## src/rtl/pipe_hazard_ctrl_pkg.sv

```systemverilog
// Shared definitions for the pipeline stall/flush sequencer.
// Holds the controller state encoding and the register-specifier width.
package pipe_ctrl_pkg;

    localparam int REG_W = 3;

    localparam logic [1:0] ST_RUN     = 2'd0;
    localparam logic [1:0] ST_MEMWAIT = 2'd1;
    localparam logic [1:0] ST_DRAIN   = 2'd2;
    localparam logic [1:0] ST_HALTED  = 2'd3;

endpackage

```

## src/rtl/pipe_hazard_ctrl_if.sv

```systemverilog
// Hazard-controller bundle: pipeline status in, stage enable/flush controls out.
// master drives the pipeline status; slave is the sequencer.
interface pipe_hazard_ctrl_if #(
    parameter int CNT_W = 16
);
    import pipe_ctrl_pkg::*;

    logic [REG_W-1:0] id_rs;
    logic [REG_W-1:0] id_rt;
    logic             id_uses_rs;
    logic             id_uses_rt;
    logic             id_halt;
    logic             ex_memread;
    logic [REG_W-1:0] ex_writereg;
    logic             ex_branch_taken;
    logic             mem_req;
    logic             mem_done;
    logic             wb_halt;

    logic             pc_en;
    logic             ifid_en;
    logic             ifid_flush;
    logic             idex_en;
    logic             idex_bubble;
    logic             exmem_en;
    logic             memwb_bubble;
    logic             halted;
    logic [CNT_W-1:0] stall_cnt;

    modport master (
        output id_rs, id_rt, id_uses_rs, id_uses_rt, id_halt,
               ex_memread, ex_writereg, ex_branch_taken,
               mem_req, mem_done, wb_halt,
        input  pc_en, ifid_en, ifid_flush, idex_en, idex_bubble,
               exmem_en, memwb_bubble, halted, stall_cnt
    );

    modport slave (
        input  id_rs, id_rt, id_uses_rs, id_uses_rt, id_halt,
               ex_memread, ex_writereg, ex_branch_taken,
               mem_req, mem_done, wb_halt,
        output pc_en, ifid_en, ifid_flush, idex_en, idex_bubble,
               exmem_en, memwb_bubble, halted, stall_cnt
    );

endinterface

```

## src/rtl/pipe_hazard_ctrl_hazard_cmp.sv

```systemverilog
// Load-use detector: the instruction in ID reads a register a load in EX is writing.
// R0 is compared like any other register.
module hazard_cmp
    import pipe_ctrl_pkg::*;
(
    input  logic [REG_W-1:0] id_rs,
    input  logic [REG_W-1:0] id_rt,
    input  logic             id_uses_rs,
    input  logic             id_uses_rt,
    input  logic             ex_memread,
    input  logic [REG_W-1:0] ex_writereg,
    output logic             hit
);

    assign hit = ex_memread &
                 ((id_uses_rs & (id_rs == ex_writereg)) |
                  (id_uses_rt & (id_rt == ex_writereg)));

endmodule

```

## src/rtl/pipe_hazard_ctrl.sv

```systemverilog
// Central stall/flush sequencer for the 5-stage pipeline: Mealy stage controls,
// registered halt flag and a saturating front-end stall counter.
module pipe_hazard_ctrl
    import pipe_ctrl_pkg::*;
#(
    parameter int CNT_W = 16
) (
    input  logic              clk,
    input  logic              rst,
    pipe_hazard_ctrl_if.slave bus
);

    logic [1:0]       state, state_nxt;
    logic             ret_drain, ret_drain_nxt;
    logic             halted;
    logic [CNT_W-1:0] stall_cnt;
    logic             lu_hit;
    logic             mem_wait;
    logic             pc_en, ifid_en, ifid_flush, idex_en, idex_bubble;
    logic             exmem_en, memwb_bubble;

    hazard_cmp u_hazard_cmp (
        .id_rs       (bus.id_rs),
        .id_rt       (bus.id_rt),
        .id_uses_rs  (bus.id_uses_rs),
        .id_uses_rt  (bus.id_uses_rt),
        .ex_memread  (bus.ex_memread),
        .ex_writereg (bus.ex_writereg),
        .hit         (lu_hit)
    );

    assign mem_wait = bus.mem_req & ~bus.mem_done;

    always_comb begin
        pc_en         = 1'b1;
        ifid_en       = 1'b1;
        ifid_flush    = 1'b0;
        idex_en       = 1'b1;
        idex_bubble   = 1'b0;
        exmem_en      = 1'b1;
        memwb_bubble  = 1'b0;
        state_nxt     = state;
        ret_drain_nxt = ret_drain;

        case (state)
            ST_RUN: begin
                if (mem_wait) begin
                    {pc_en, ifid_en, idex_en, exmem_en} = 4'b0000;
                    memwb_bubble  = 1'b1;
                    state_nxt     = ST_MEMWAIT;
                    ret_drain_nxt = 1'b0;
                end else if (bus.ex_branch_taken) begin
                    // Younger ID/IF instructions are wrong-path: halt and load-use are moot.
                    ifid_flush  = 1'b1;
                    idex_bubble = 1'b1;
                end else if (lu_hit) begin
                    pc_en       = 1'b0;
                    ifid_en     = 1'b0;
                    idex_bubble = 1'b1;
                end else if (bus.id_halt) begin
                    pc_en      = 1'b0;
                    ifid_flush = 1'b1;
                    state_nxt  = ST_DRAIN;
                end
                if (bus.wb_halt) state_nxt = ST_HALTED;
            end
            ST_MEMWAIT: begin
                if (!bus.mem_done) begin
                    {pc_en, ifid_en, idex_en, exmem_en} = 4'b0000;
                    memwb_bubble = 1'b1;
                end else begin
                    state_nxt     = ret_drain ? ST_DRAIN : ST_RUN;
                    ret_drain_nxt = 1'b0;
                end
            end
            ST_DRAIN: begin
                if (mem_wait) begin
                    {pc_en, ifid_en, idex_en, exmem_en} = 4'b0000;
                    memwb_bubble  = 1'b1;
                    state_nxt     = ST_MEMWAIT;
                    ret_drain_nxt = 1'b1;
                end else begin
                    // Only older instructions remain; keep the front end empty.
                    pc_en      = 1'b0;
                    ifid_flush = 1'b1;
                    if (bus.wb_halt) state_nxt = ST_HALTED;
                end
            end
            default: begin
                {pc_en, ifid_en, idex_en, exmem_en} = 4'b0000;
            end
        endcase
    end

    always_ff @(posedge clk or negedge rst) begin
        if (!rst) begin
            state     <= ST_RUN;
            ret_drain <= 1'b0;
            halted    <= 1'b0;
            stall_cnt <= '0;
        end else begin
            state     <= state_nxt;
            ret_drain <= ret_drain_nxt;
            halted    <= (state_nxt == ST_HALTED);
            if (!pc_en && (state == ST_RUN || state == ST_MEMWAIT) && stall_cnt != '1)
                stall_cnt <= stall_cnt + 1'b1;
        end
    end

    assign bus.pc_en        = pc_en;
    assign bus.ifid_en      = ifid_en;
    assign bus.ifid_flush   = ifid_flush;
    assign bus.idex_en      = idex_en;
    assign bus.idex_bubble  = idex_bubble;
    assign bus.exmem_en     = exmem_en;
    assign bus.memwb_bubble = memwb_bubble;
    assign bus.halted       = halted;
    assign bus.stall_cnt    = stall_cnt;

endmodule
```

## src/flat_wrapper.sv

```systemverilog
// flat-port wrapper written by rule: the top's interface ports become plain ports
module pipe_hazard_ctrl_flat import pipe_ctrl_pkg::*;
#(
    parameter int CNT_W = 16
)
  (clk, rst, bus_id_rs, bus_id_rt, bus_id_uses_rs, bus_id_uses_rt, bus_id_halt, bus_ex_memread, bus_ex_writereg, bus_ex_branch_taken, bus_mem_req, bus_mem_done, bus_wb_halt, bus_pc_en, bus_ifid_en, bus_ifid_flush, bus_idex_en, bus_idex_bubble, bus_exmem_en, bus_memwb_bubble, bus_halted, bus_stall_cnt);
  pipe_hazard_ctrl_if #(.CNT_W(CNT_W)) bus_i ();
  input  logic clk;
  input  logic rst;
  input wire logic [$bits(bus_i.id_rs)-1:0] bus_id_rs;
  input wire logic [$bits(bus_i.id_rt)-1:0] bus_id_rt;
  input wire logic [$bits(bus_i.id_uses_rs)-1:0] bus_id_uses_rs;
  input wire logic [$bits(bus_i.id_uses_rt)-1:0] bus_id_uses_rt;
  input wire logic [$bits(bus_i.id_halt)-1:0] bus_id_halt;
  input wire logic [$bits(bus_i.ex_memread)-1:0] bus_ex_memread;
  input wire logic [$bits(bus_i.ex_writereg)-1:0] bus_ex_writereg;
  input wire logic [$bits(bus_i.ex_branch_taken)-1:0] bus_ex_branch_taken;
  input wire logic [$bits(bus_i.mem_req)-1:0] bus_mem_req;
  input wire logic [$bits(bus_i.mem_done)-1:0] bus_mem_done;
  input wire logic [$bits(bus_i.wb_halt)-1:0] bus_wb_halt;
  output wire logic [$bits(bus_i.pc_en)-1:0] bus_pc_en;
  output wire logic [$bits(bus_i.ifid_en)-1:0] bus_ifid_en;
  output wire logic [$bits(bus_i.ifid_flush)-1:0] bus_ifid_flush;
  output wire logic [$bits(bus_i.idex_en)-1:0] bus_idex_en;
  output wire logic [$bits(bus_i.idex_bubble)-1:0] bus_idex_bubble;
  output wire logic [$bits(bus_i.exmem_en)-1:0] bus_exmem_en;
  output wire logic [$bits(bus_i.memwb_bubble)-1:0] bus_memwb_bubble;
  output wire logic [$bits(bus_i.halted)-1:0] bus_halted;
  output wire logic [$bits(bus_i.stall_cnt)-1:0] bus_stall_cnt;
  assign bus_i.id_rs = bus_id_rs;
  assign bus_i.id_rt = bus_id_rt;
  assign bus_i.id_uses_rs = bus_id_uses_rs;
  assign bus_i.id_uses_rt = bus_id_uses_rt;
  assign bus_i.id_halt = bus_id_halt;
  assign bus_i.ex_memread = bus_ex_memread;
  assign bus_i.ex_writereg = bus_ex_writereg;
  assign bus_i.ex_branch_taken = bus_ex_branch_taken;
  assign bus_i.mem_req = bus_mem_req;
  assign bus_i.mem_done = bus_mem_done;
  assign bus_i.wb_halt = bus_wb_halt;
  assign bus_pc_en = bus_i.pc_en;
  assign bus_ifid_en = bus_i.ifid_en;
  assign bus_ifid_flush = bus_i.ifid_flush;
  assign bus_idex_en = bus_i.idex_en;
  assign bus_idex_bubble = bus_i.idex_bubble;
  assign bus_exmem_en = bus_i.exmem_en;
  assign bus_memwb_bubble = bus_i.memwb_bubble;
  assign bus_halted = bus_i.halted;
  assign bus_stall_cnt = bus_i.stall_cnt;
  pipe_hazard_ctrl #(.CNT_W(CNT_W)) u_core (.clk(clk), .rst(rst), .bus(bus_i));
endmodule
```

## config.mk

```make
export PLATFORM = ihp-sg13g2
export DESIGN_NAME = pipe_hazard_ctrl_flat
export DESIGN_NICKNAME = d
export VERILOG_FILES = /design/src/rtl/pipe_hazard_ctrl_pkg.sv /design/src/rtl/pipe_hazard_ctrl_if.sv /design/src/rtl/pipe_hazard_ctrl_hazard_cmp.sv /design/src/rtl/pipe_hazard_ctrl.sv /design/src/flat_wrapper.sv
export SDC_FILE = /design/constraint.sdc
export NUM_CORES = 1
export LEC_CHECK = 0
export BUFFER_PORTS_ARGS = -buffer_cell sg13g2_buf_2
export CAP_MARGIN = 20
export CORE_MARGIN = 18
export CORE_UTILIZATION = 40
export DETAILED_ROUTE_END_ITERATION = 7
export GPL_TIMING_DRIVEN = 1
export PLACE_DENSITY = 0.75
export SYNTH_ARGS = -nofsm -noshare
export SYNTH_HDL_FRONTEND = slang
export SYNTH_SLANG_ARGS = --single-unit
```

## constraint.sdc

```tcl
create_clock -name clk -period 3.2 [get_ports clk]
set_input_delay 0.48 -clock clk [delete_from_list [all_inputs] [get_ports clk]]
set_output_delay 0.48 -clock clk [all_outputs]
set_load 0.01 [all_outputs]
```

-- After elaboration in Yosys (flattened, before gate mapping)
Index checks and enable logic that the tools add are counted.
- register bits after elaboration: 20
- bits of input ports: 19
- output and inout bits: 24
- word-level logic and storage cells: 66
- $add $sub $neg: 1
- equal/unequal tests: 9
- multiplexer cells: 38
- bitwise gates (word level): 6
- reduce and logical (&&, ||, !) cells: 8
- operators by type and width (cell ; count):
    $mux W1 ; 22
    $mux W2 ; 9
    $add A16 B1 Y16 const B ; 1
    $ne A16 B16 Y1 const B ; 1
    $pmux W1 S2 ; 4
    $eq A3 B3 Y1 ; 2
    $pmux W1 S3 ; 2
    $pmux W2 S3 ; 1
    $and A1 B1 Y1 ; 4
    $eq A2 B2 Y1 const B ; 2
    $ne A2 B1 Y1 const B ; 2
    $reduce_and A4 Y1 ; 1
    $reduce_bool A3 Y1 ; 1
    $eq A2 B1 Y1 const B ; 1
    $logic_and A1 B1 Y1 ; 2
    $logic_not A2 Y1 ; 1
    $ne A2 B2 Y1 const B ; 1
    $reduce_or A2 Y1 ; 1
    $logic_not A1 Y1 ; 1
    $logic_or A1 B1 Y1 ; 1
    $not A1 Y1 ; 1
    $or A1 B1 Y1 ; 1

-- Longest topological paths before layout
Gate-level depths: netlist of run 1.
- word-level depth: 11
- gate-level depth with buffers: 6
- gate-level depth less buffers: 5

-- Modules after synthesis
Synthesis of run 1 repeated with hierarchy kept, for this count alone.
- cells, all modules: 127
- area, all modules: 2086.6 sq um
- modules (own cells, without submodules) (module ; times used ; cells an instance ; area each (sq um) ; sequential area each (sq um)):
    pipe_hazard_ctrl ; 1 ; 117 ; 1963.2 ; 979.8
    hazard_cmp ; 1 ; 10 ; 123.4 ; 0.0

-- Worst setup path after synthesis of run 1
No wires, ideal clock.
- kind: input to output
- start: input bus_id_rs[1]
- end: output bus_pc_en
- arrival time: 1104 ps
- required time: 2720 ps
- path slack: 1616 ps
- stages on the path: 5
- path buffers: 0
- cell sequence: xnor2_1 > and4_1 > o21ai_1 > nand2b_1 > a221oi_1
- word-level cells in the longest chain between the ends: 8
- RTL lines (element ; RTL line ; text):
    from (decl) ; flat_wrapper.sv:10 ; input wire logic [$bits(bus_i.id_rs)-1:0] bus_id_rs;
    $eq A3 B3 Y1 ; pipe_hazard_ctrl_hazard_cmp.sv:16 ; ((id_uses_rs & (id_rs == ex_writereg)) |
    $and A1 B1 Y1 ; pipe_hazard_ctrl_hazard_cmp.sv:16 ;
    $or A1 B1 Y1 ; pipe_hazard_ctrl_hazard_cmp.sv:16 ;
    $and A1 B1 Y1 ; pipe_hazard_ctrl_hazard_cmp.sv:15 ; assign hit = ex_memread &
    $mux W1 ; pipe_hazard_ctrl.sv:56 ; end else if (lu_hit) begin
    $mux W1 ; pipe_hazard_ctrl.sv:52 ; end else if (bus.ex_branch_taken) begin
    $mux W1 ; pipe_hazard_ctrl.sv:47 ; if (mem_wait) begin
    $pmux W1 S2 ; pipe_hazard_ctrl.sv:45 ; case (state)
    to (decl) ; flat_wrapper.sv:21 ; output wire logic [$bits(bus_i.pc_en)-1:0] bus_pc_en;
Every way passes these cells.

-- Final worst setup path of run 1
- start: input bus_ex_writereg[1]
- end: output bus_pc_en
- word-level cells in the longest chain between the ends: 8
- elaborated cells between the ends (all ways): 10
- those cells by class: eq/ne (2); mux (4); bitwise (4)
- RTL lines (element ; RTL line ; text):
    from (decl) ; flat_wrapper.sv:16 ; input wire logic [$bits(bus_i.ex_writereg)-1:0] bus_ex_writereg;
    $eq A3 B3 Y1, on equally long branches ; pipe_hazard_ctrl_hazard_cmp.sv:16, pipe_hazard_ctrl_hazard_cmp.sv:17 ;
    $and A1 B1 Y1, on equally long branches ; pipe_hazard_ctrl_hazard_cmp.sv:16, pipe_hazard_ctrl_hazard_cmp.sv:17 ;
    $or A1 B1 Y1 * ; pipe_hazard_ctrl_hazard_cmp.sv:16 ;
    $and A1 B1 Y1 * ; pipe_hazard_ctrl_hazard_cmp.sv:15 ;
    $mux W1 * ; pipe_hazard_ctrl.sv:56 ;
    $mux W1 * ; pipe_hazard_ctrl.sv:52 ;
    $mux W1 * ; pipe_hazard_ctrl.sv:47 ;
    $pmux W1 S2 * ; pipe_hazard_ctrl.sv:45 ;
Mark *: on every way between the ends. The rest lies on a longest branch, timed or not.

==> reports/results.ini, run 1 <==
[status]
outcome=finished clean

[synthesis]
synth_xor_xnor_area_share_pct=11.9
syn_nets=158
yosysSeqAreaShare_pct=44.5
synth_simple_gate_area_share_pct=21.1
synth_cells=139
synth_comb_area_leader=simple AND/OR/NAND/NOR gates
synth_seq_cells=20
synth_compound_area_share_pct=15.8
ys_types=24
synth_area_per_cell_um2=15.8
yosys_warnings=1
synth_mux_area_share_pct=2.47
synth.cell_area_um2=2200

[setup_path]
critPathSlowestCell=o21ai_1
cp.required_ns=2.72
critPathMaxFanout=5
max_stage_delay_ns=0.22
cp_top_family=compound AO/OA/AOI/OAI gates
critPathArrivalTime_ns=1.32
end_kind=primary output
cpMostUsedCell=buf_2
cp-start-kind=input port
path_cells=buf_2 -> xnor2_1 -> and4_1 -> o21ai_1 -> nand2b_1 -> a221oi_1 -> buf_2
cp_num_buf_inv=2
criticalPathCategory=input port to primary output

[route]
ant_nets=0
wl_metal2_um=2180
remaining_drc_errors=0
via_per_inst=6.17
top_layer_used=Metal4
dr.pass1.iters=4
drt_iter0_drc=120
dr_wl_metal3_um=2080
routed_wl_um=4460
wl_metal4_um=197
wl_per_cell_um=23.5
routed-via-count=1173

[cells_and_area]
drive_gt1_share_pct=25.3
mostFrequentLayoutCells=42 x buf_2, 20 x dfrbpq_1, 18 x nand2_1
fill_cells=321
syn2layout_area_growth_pct=21.8
antenna_cells=0
instances_no_fill=190
final_nets=211
final_common_cell=buf_2

[timing]
fin_skew_ns=0.00757
rsz0062_at_grt=false
max_slew_margin_pct=87.9
slew_viol_final=0
hold_ws_ns=0.294
tns_ns=0
setup_viol=0
finalHoldViolCount=0
fin_crit_ns=1.80
drv_fanout=0
tightest_slew_ns=0.302
fin_crit_sh_pct=56.3
fmax_mhz=555

[clock_network]
clock-sinks=20
post-cts-setup-buffers=0
ctsHoldBuffers=0
cts_resized=0
insertion_delay_ns=0.19
cts_made_buffers=5
cts-root-buf=buf_4
cts_tree=built
cts_buffer_depth=2
clkTransAtPathRegs_ns=0.04
htree_levels=2

[die]
die_w_um=110
tap_cells=0
core_area_um2=5310
io_pins=43
initial_core_util_pct=41.5
dieHeight_um=110
row_count=19
dieArea_um2=12100

[placement]
dp_hpwl_um=3660
dp.cells=185
io_buffer_count=42
place.gp.congestion=0.590

[power_and_ir_drop]
peakVddDrop_v=0.00163
powerDensity_nw_per_um2=283
cellLeakagePower_nw=175

[grt]
grt_max_degree=9
grt.overflow.total=0
antenna_found_initial=0
grt_pass1_vias=1168
grt_use_total_pct=5.34
grt_pass1_wl_um=7280

[run]
maxCapViolations=0

[hold_path]
hold_path.class=flop to flop

==> synth_stat cells (all sizes together) <==
master	count	area share, %
dfrbpq	20	44
nor4	1	0.99
inv	9	2.2
and2	2	0.82
nor3	1	0.41
mux2	3	2.5
nand2b	4	1.6
a22oi	1	0.49
nand4	5	2.5
buf	6	2.1
nor2	11	3.6
nand2	18	5.9
a21oi	11	4.5
and3	1	0.58
xnor2	9	5.9
xor2	9	5.9
or2	2	0.82
nand3	4	1.6
nor2b	2	0.82
and4	2	1.3
o21ai	4	1.6
a221oi	13	8.6
a21o	1	0.58
==> power by group <==
part	internal, W	switching [W]
registers	0.000416	0.0000435
clock network	0.0000574	0.0000539
logic	0.0000874	0.000100
total	0.000561	0.000197
==> stage by stage <==
step / worst slack (ns) / util, % / instance area [µm²] / power (W)
final: 1.40 / 50.5 / 2680 / 0.000758
after global routing: 1.34 / 50.5 / 2680 / 0.000797
after CTS: 1.40 / 50.5 / 2680 / 0.000763
after detailed placement: 1.40 / 49.2 / 2610 / 0.000653
after global placement: 1.44 / 49.2 / 2610 / 0.000644
after floorplan: 1.62 / - / 2200 / 0.000555
==> per-layer routing <==
| metal | global-route usage, % | up-vias |
|---|---|---|
| Metal5 | 0 | - |
| Metal4 | 0.238 | 0 |
| Metal3 | 8.16 | 41 |
| Metal2 | 13.7 | 517 |
| Metal1 | - | 615 |
==> final timing paths <==
| path | startpoint | to | slack [ns] | cells past startpoint |
|---|---|---|---|---|
| worst max-delay path | bus_ex_writereg[1] | bus_pc_en | 1.40 | 7 |
| worst min-delay path | u_core.bus.stall_cnt[5] | u_core.bus.stall_cnt[5] | 0.29 | 1 |
| worst max register to register | u_core.bus.stall_cnt[2] | u_core.bus.stall_cnt[8] | 1.67 | 6 |
| worst min register to register | u_core.bus.stall_cnt[5] | u_core.bus.stall_cnt[5] | 0.29 | 1 |
| max in group asynchronous | rst | u_core.bus.stall_cnt[13] | 2.28 | 3 |
| min in group asynchronous | rst | u_core.bus.stall_cnt[2] | 0.49 | 1 |
==> logic make-up after synthesis <==
logic type	count (synthesis)
simple gates	53
compound gates	30
flops	20
xor+xnor	18
buf+inv	15
mux	3
==> sequential cells by signal, summed over array words and instances, names as in the netlist <==
signal                flops
u_core.bus.stall_cnt     16
u_core.state              2
u_core.bus.halted         1
u_core.ret_drain          1
==> cell type report <==
| class | instances | area (µm²) | area share, % |
|---|---|---|---|
| Timing Repair Buffer | 52 | 454 | 16.9 |
| Inverter | 9 | 49.0 | 1.83 |
| Multi-Input combinational cell | 104 | 1130 | 42.1 |
| Sequential cell | 20 | 980 | 36.5 |
| Clock buffer | 5 | 72.6 | 2.70 |
Power figures use the tool's default switching activity.
==> run 2: changes to the inputs <==
==> constraint.sdc (replaced) <==
create_clock -name clk -period 1.8 [get_ports clk]
set_input_delay 0.27 -clock clk [delete_from_list [all_inputs] [get_ports clk]]
set_output_delay 0.27 -clock clk [all_outputs]
set_load 0.01 [all_outputs]
==> reports/results.ini, run 2 (synthesis results as in run 1) <==
[status]
outcome=finished clean

[die]
core_area_um2=5310  ; unchanged
io_pins=43  ; unchanged
initial_core_util_pct=41.5  ; unchanged
tap_cells=0  ; unchanged
row_count=19  ; unchanged
dieHeight_um=110  ; unchanged
die_w_um=110  ; unchanged
dieArea_um2=12100  ; unchanged

[placement]
io_buffer_count=42  ; unchanged
dp_hpwl_um=3680  ; +0.74%
place.gp.congestion=0.591  ; +0.17%

[cells_and_area]
drive_gt1_share_pct=25.5  ; +0.27 points
final_nets=209  ; -0.95%
final_util_pct=50.3  ; -0.27 points
antenna_cells=0  ; unchanged
mostFrequentLayoutCells=42 x buf_2, 20 x dfrbpq_1, 18 x nand2_1
largestRegisters=u_core.bus.stall_cnt: 16 flops, u_core.state: 2 flops
syn2layout_area_growth_pct=21.2
final_common_cell=buf_2
fill_cells=319  ; -0.62%
largest_reg_flops=16  ; unchanged
regMostFlops=u_core.bus.stall_cnt

[power_and_ir_drop]
powerDensity_nw_per_um2=501  ; +77%
peakVddDrop_v=0.00242  ; +48%
total_power_w=0.00134  ; +76%
cellLeakagePower_nw=178  ; +1.5%

[timing]
slew_viol_final=0  ; unchanged
tns_ns=0  ; unchanged
max_slew_margin_pct=85.9  ; -2.0 points
fin_skew_ns=0.00236  ; -0.00520 ns
fin_crit_ns=1.42
rsz0062_at_grt=false
fin_crit_sh_pct=78.8
setup_viol=0  ; unchanged
fmax_mhz=705
drv_fanout=0  ; unchanged
finalHoldViolCount=0  ; unchanged
tightest_slew_ns=0.353  ; +0.0505 ns

[route]
ant_nets=0  ; unchanged
wl_per_cell_um=24.0  ; +2.1%
remaining_drc_errors=0  ; unchanged
routed_wl_um=4510  ; +1.0%
via_per_inst=6.05  ; -2.0%
routed-via-count=1137  ; -3.1%
dr.pass1.iters=4  ; unchanged
drt_iter0_drc=87  ; -28%

[grt]
grt.overflow.total=0  ; unchanged
antenna_found_initial=0  ; unchanged
grt_max_degree=9  ; unchanged
grt_pass1_vias=1181  ; +1.1%
grt_pass1_wl_um=7310  ; +0.40%
grt_use_total_pct=5.35  ; +0.0085 points

[setup_path]
cp-start-kind=flop
critPathMaxFanout=6  ; +1
criticalPathCategory=flop to flop
end_kind=flop
cp.required_ns=1.87  ; -0.85 ns
critPathArrivalTime_ns=1.49  ; +0.17 ns

[clock_network]
ctsHoldBuffers=0  ; unchanged
cts_tree=built
htree_levels=2  ; unchanged
clkTransAtPathRegs_ns=0.04  ; about the same
post-cts-setup-buffers=0  ; unchanged
cts_buffer_depth=2  ; unchanged
insertion_delay_ns=0.18  ; about the same
clock-sinks=20  ; unchanged
cts_made_buffers=5  ; unchanged
cts-root-buf=buf_4
cts_resized=0  ; unchanged

[run]
maxCapViolations=0  ; unchanged

[hold_path]
hold_path.class=input port to flop

## run 2: stage by stage
step / instance area (µm²) / std cells / hold slack, ns / setup WS [ns]
floorplan: 2200 / 139 / 0.287 / 0.535
global placement: 2600 / 183 / 0.276 / 0.389
detailed placement: 2600 / 183 / 0.288 / 0.334
CTS: 2670 / 188 / 0.270 / 0.394
global route: 2670 / 188 / 0.273 / 0.267
finish: 2670 / 188 / 0.278 / 0.381
## run 2: path summary, 6_finish.rpt
path                                    startpoint                  endpoint  slack, ns  cells past startpoint
min in group asynchronous                      rst   u_core.bus.stall_cnt[2]       0.33                      1
max in group asynchronous                      rst  u_core.bus.stall_cnt[11]       1.17                      2
hold reg to reg            u_core.bus.stall_cnt[5]   u_core.bus.stall_cnt[5]       0.29                      1
hold / removal                         bus_wb_halt           u_core.state[0]       0.28                      3
setup / recovery           u_core.bus.stall_cnt[1]  u_core.bus.stall_cnt[12]       0.38                      6
setup reg to reg           u_core.bus.stall_cnt[1]  u_core.bus.stall_cnt[12]       0.38                      6
## run 2: power by group
group | internal [W] | switching [W]
Sequential | 0.000739 | 0.0000734
Combinational | 0.000155 | 0.000176
Clock | 0.000102 | 0.0000902
## run 2: area by class of cell
type                            count  area (µm²)  share of cell area (%)
Timing Repair Buffer               50         439                    16.5
Sequential cell                    20         980                    36.7
Clock buffer                        5        72.6                    2.72
Multi-Input combinational cell    104        1130                    42.3
Inverter                            9        49.0                    1.84
## run 2: metal layers
metal   routed length, µm  GRT usage (%)  vias up
Metal2               2190           12.8      496
Metal3               2120           8.75       37
Metal4                194          0.358        0
Metal5                  0              0        -
Metal1                  -              -      604
## run 2: critical path, cell delays in order, from the launching register on
cell      delay (ns)
dfrbpq_1        0.23
nand4_1         0.27
nor4_2          0.28
buf_1           0.18
nand2_1         0.07
a21oi_1         0.09
mux2_1          0.18
==> run 3: changes to the inputs <==
--- a/config.mk
+++ b/config.mk
@@ -11,7 +11,7 @@
 export CORE_UTILIZATION = 40
 export DETAILED_ROUTE_END_ITERATION = 7
 export GPL_TIMING_DRIVEN = 1
-export PLACE_DENSITY = 0.75
+export PLACE_DENSITY = 0.77
 export SYNTH_ARGS = -nofsm -noshare
 export SYNTH_HDL_FRONTEND = slang
 export SYNTH_SLANG_ARGS = --single-unit
==> constraint.sdc (replaced) <==
create_clock -name clk -period 1.3 [get_ports clk]
set_input_delay 0.195 -clock clk [delete_from_list [all_inputs] [get_ports clk]]
set_output_delay 0.195 -clock clk [all_outputs]
set_load 0.01 [all_outputs]
==> reports/results.ini, run 3 (synthesis results as in run 1) <==
[route]
routed_wl_um=4570  ; +1.3%
routed-via-count=1170  ; +2.9%
wl_metal4_um=36  ; -81%
dr.pass1.iters=4  ; unchanged
via_per_inst=5.68  ; -6.1%
remaining_drc_errors=0  ; unchanged
dr_wl_metal3_um=2310  ; +8.8%
ant_nets=0  ; unchanged
drt_iter0_drc=118  ; +36%
wl_metal2_um=2220  ; +1.4%
wl_per_cell_um=22.2  ; -7.5%

[cells_and_area]
antenna_cells=0  ; unchanged
regMostFlops=u_core.bus.stall_cnt
final_common_cell=buf_2
mostFrequentLayoutCells=45 x buf_2, 23 x buf_1, 20 x dfrbpq_1
largest_reg_flops=16  ; unchanged
drive_gt1_share_pct=24.8  ; -0.77 points
fill_cells=306  ; -4.1%
final_cell_area_um2=2810  ; +5.1%
largestRegisters=u_core.bus.stall_cnt: 16 flops, u_core.state: 2 flops
final_nets=227  ; +8.6%
syn2layout_area_growth_pct=27.3

[timing]
hold_ws_ns=0.197  ; -0.0808 ns
setup_viol=0  ; unchanged
drv_fanout=0  ; unchanged
finalHoldViolCount=0  ; unchanged
rsz0062_at_grt=true
fin_crit_ns=1.23  ; -0.187 ns
max_slew_margin_pct=91.4  ; +5.5 points
slew_viol_final=0  ; unchanged
fmax_mhz=812  ; +15%
tns_ns=0  ; unchanged
tightest_slew_ns=0.216  ; -0.137 ns
fin_crit_sh_pct=94.7  ; +16 points
fin_skew_ns=0.00616  ; +0.00380 ns

[power_and_ir_drop]
powerDensity_nw_per_um2=673  ; +34%
peakVddDrop_v=0.00402  ; +66%
total_power_w=0.00189  ; +41%
cellLeakagePower_nw=169  ; -4.5%

[clock_network]
ctsHoldBuffers=0  ; unchanged
insertion_delay_ns=0.19  ; about the same
clock-sinks=20  ; unchanged
cts-root-buf=buf_4
htree_levels=2  ; unchanged
clkTransAtPathRegs_ns=0.04  ; about the same
cts_made_buffers=5  ; unchanged
cts_buffer_depth=2  ; unchanged
cts_tree=built
cts_resized=0  ; unchanged

[status]
outcome=finished clean

[placement]
place.gp.congestion=0.571  ; -3.5%
post_dp_cell_area_um2=2690  ; +3.8%
dp_hpwl_um=3720  ; +1.1%
io_buffer_count=42  ; unchanged

[die]
core_area_um2=5310  ; unchanged
dieHeight_um=110  ; unchanged
row_count=19  ; unchanged
die_w_um=110  ; unchanged
tap_cells=0  ; unchanged
initial_core_util_pct=41.5  ; unchanged
dieArea_um2=12100  ; unchanged
io_pins=43  ; unchanged

[grt]
grt_pass1_vias=1160  ; -1.8%
grt_pass1_wl_um=7080  ; -3.1%
grt.overflow.total=0  ; unchanged
antenna_found_initial=0  ; unchanged
grt_max_degree=9  ; unchanged
grt_use_total_pct=5.31  ; -0.034 points

[setup_path]
cp-start-kind=flop
r2r_setup_slack_ns=0.07  ; -0.31 ns
cp.required_ns=1.36  ; -0.51 ns
criticalPathCategory=flop to flop
rr_endpoint=u_core.bus.stall_cnt[7]
critPathMaxFanout=8  ; +2
critPathArrivalTime_ns=1.29  ; -0.20 ns
end_kind=flop
r2r_start=u_core.bus.stall_cnt[6]
reg2reg_depth=6  ; unchanged

[run]
maxCapViolations=0  ; unchanged

[hold_path]
hold_path.class=input port to flop
hold_depth=3  ; unchanged
whs_endpoint=u_core.state[0]
hold_start=bus_wb_halt

==> run 3: changes by cell type in the layout (fill, tap and decap cells not counted) <==
cell   previous run  this run
buf_2            42        45
buf_1             8        23
==> run 3: where the power goes <==
part           total, W  switching, W  internal (W)
Combinational  0.000528      0.000285      0.000243
Clock          0.000271      0.000129      0.000141
Sequential      0.00109     0.0000670       0.00102
Total           0.00189      0.000481       0.00141
==> run 3: per-layer routing <==
layer   track usage (%)  part of all wire, %  vias up
Metal4                0                 0.79        0
Metal5                0                    0        -
Metal3             9.40                   51       14
Metal2             12.2                   49      510
Metal1                -                    -      646
==> run 3: cell type report <==
class	instances	area, µm²	share of cell area [%]
Multi-Input combinational cell	104	1130	40.2
Sequential cell	20	980	34.9
Timing Repair Buffer	68	575	20.5
Clock buffer	5	72.6	2.59
Inverter	9	49.0	1.75
==> run 3: metrics by stage <==
stage | cells | utilization, % | setup WS [ns]
floorplan | 139 | - | 0.0353
global placement | 196 | 50.8 | 0.0544
detailed placement | 196 | 50.8 | 0.0213
CTS | 201 | 52.1 | 0.0460
global route | 206 | 52.8 | -0.0109
finish | 206 | 52.8 | 0.0685
==> run 3: worst max path at each step <==
stage,startpoint,to,slack (ns)
after floorplan,u_core.bus.stall_cnt[1],u_core.bus.stall_cnt[14],0.04
after global placement,bus_ex_writereg[1],u_core.bus.stall_cnt[7],0.05
after detailed placement,bus_ex_writereg[1],u_core.bus.stall_cnt[7],0.02
after CTS,u_core.bus.stall_cnt[1],u_core.bus.stall_cnt[7],0.05
after global routing,u_core.bus.stall_cnt[3],u_core.bus.stall_cnt[7],-0.01
final,u_core.bus.stall_cnt[6],u_core.bus.stall_cnt[7],0.07
==> run 3: what timing repair did <==
item | in CTS | in global routing
setup endpoints to repair | 0 | 10
hold endpoints to repair | 0 | 0
setup buffers | 0 | 5
==> run 3: worst max-delay path, stage by stage (launching register included) <==
cell and delay (ns):
dfrbpq_1 0.18, nand4_1 0.17, nor4_2 0.21, buf_2 0.16
buf_2 0.13, a221oi_1 0.13, xor2_1 0.12
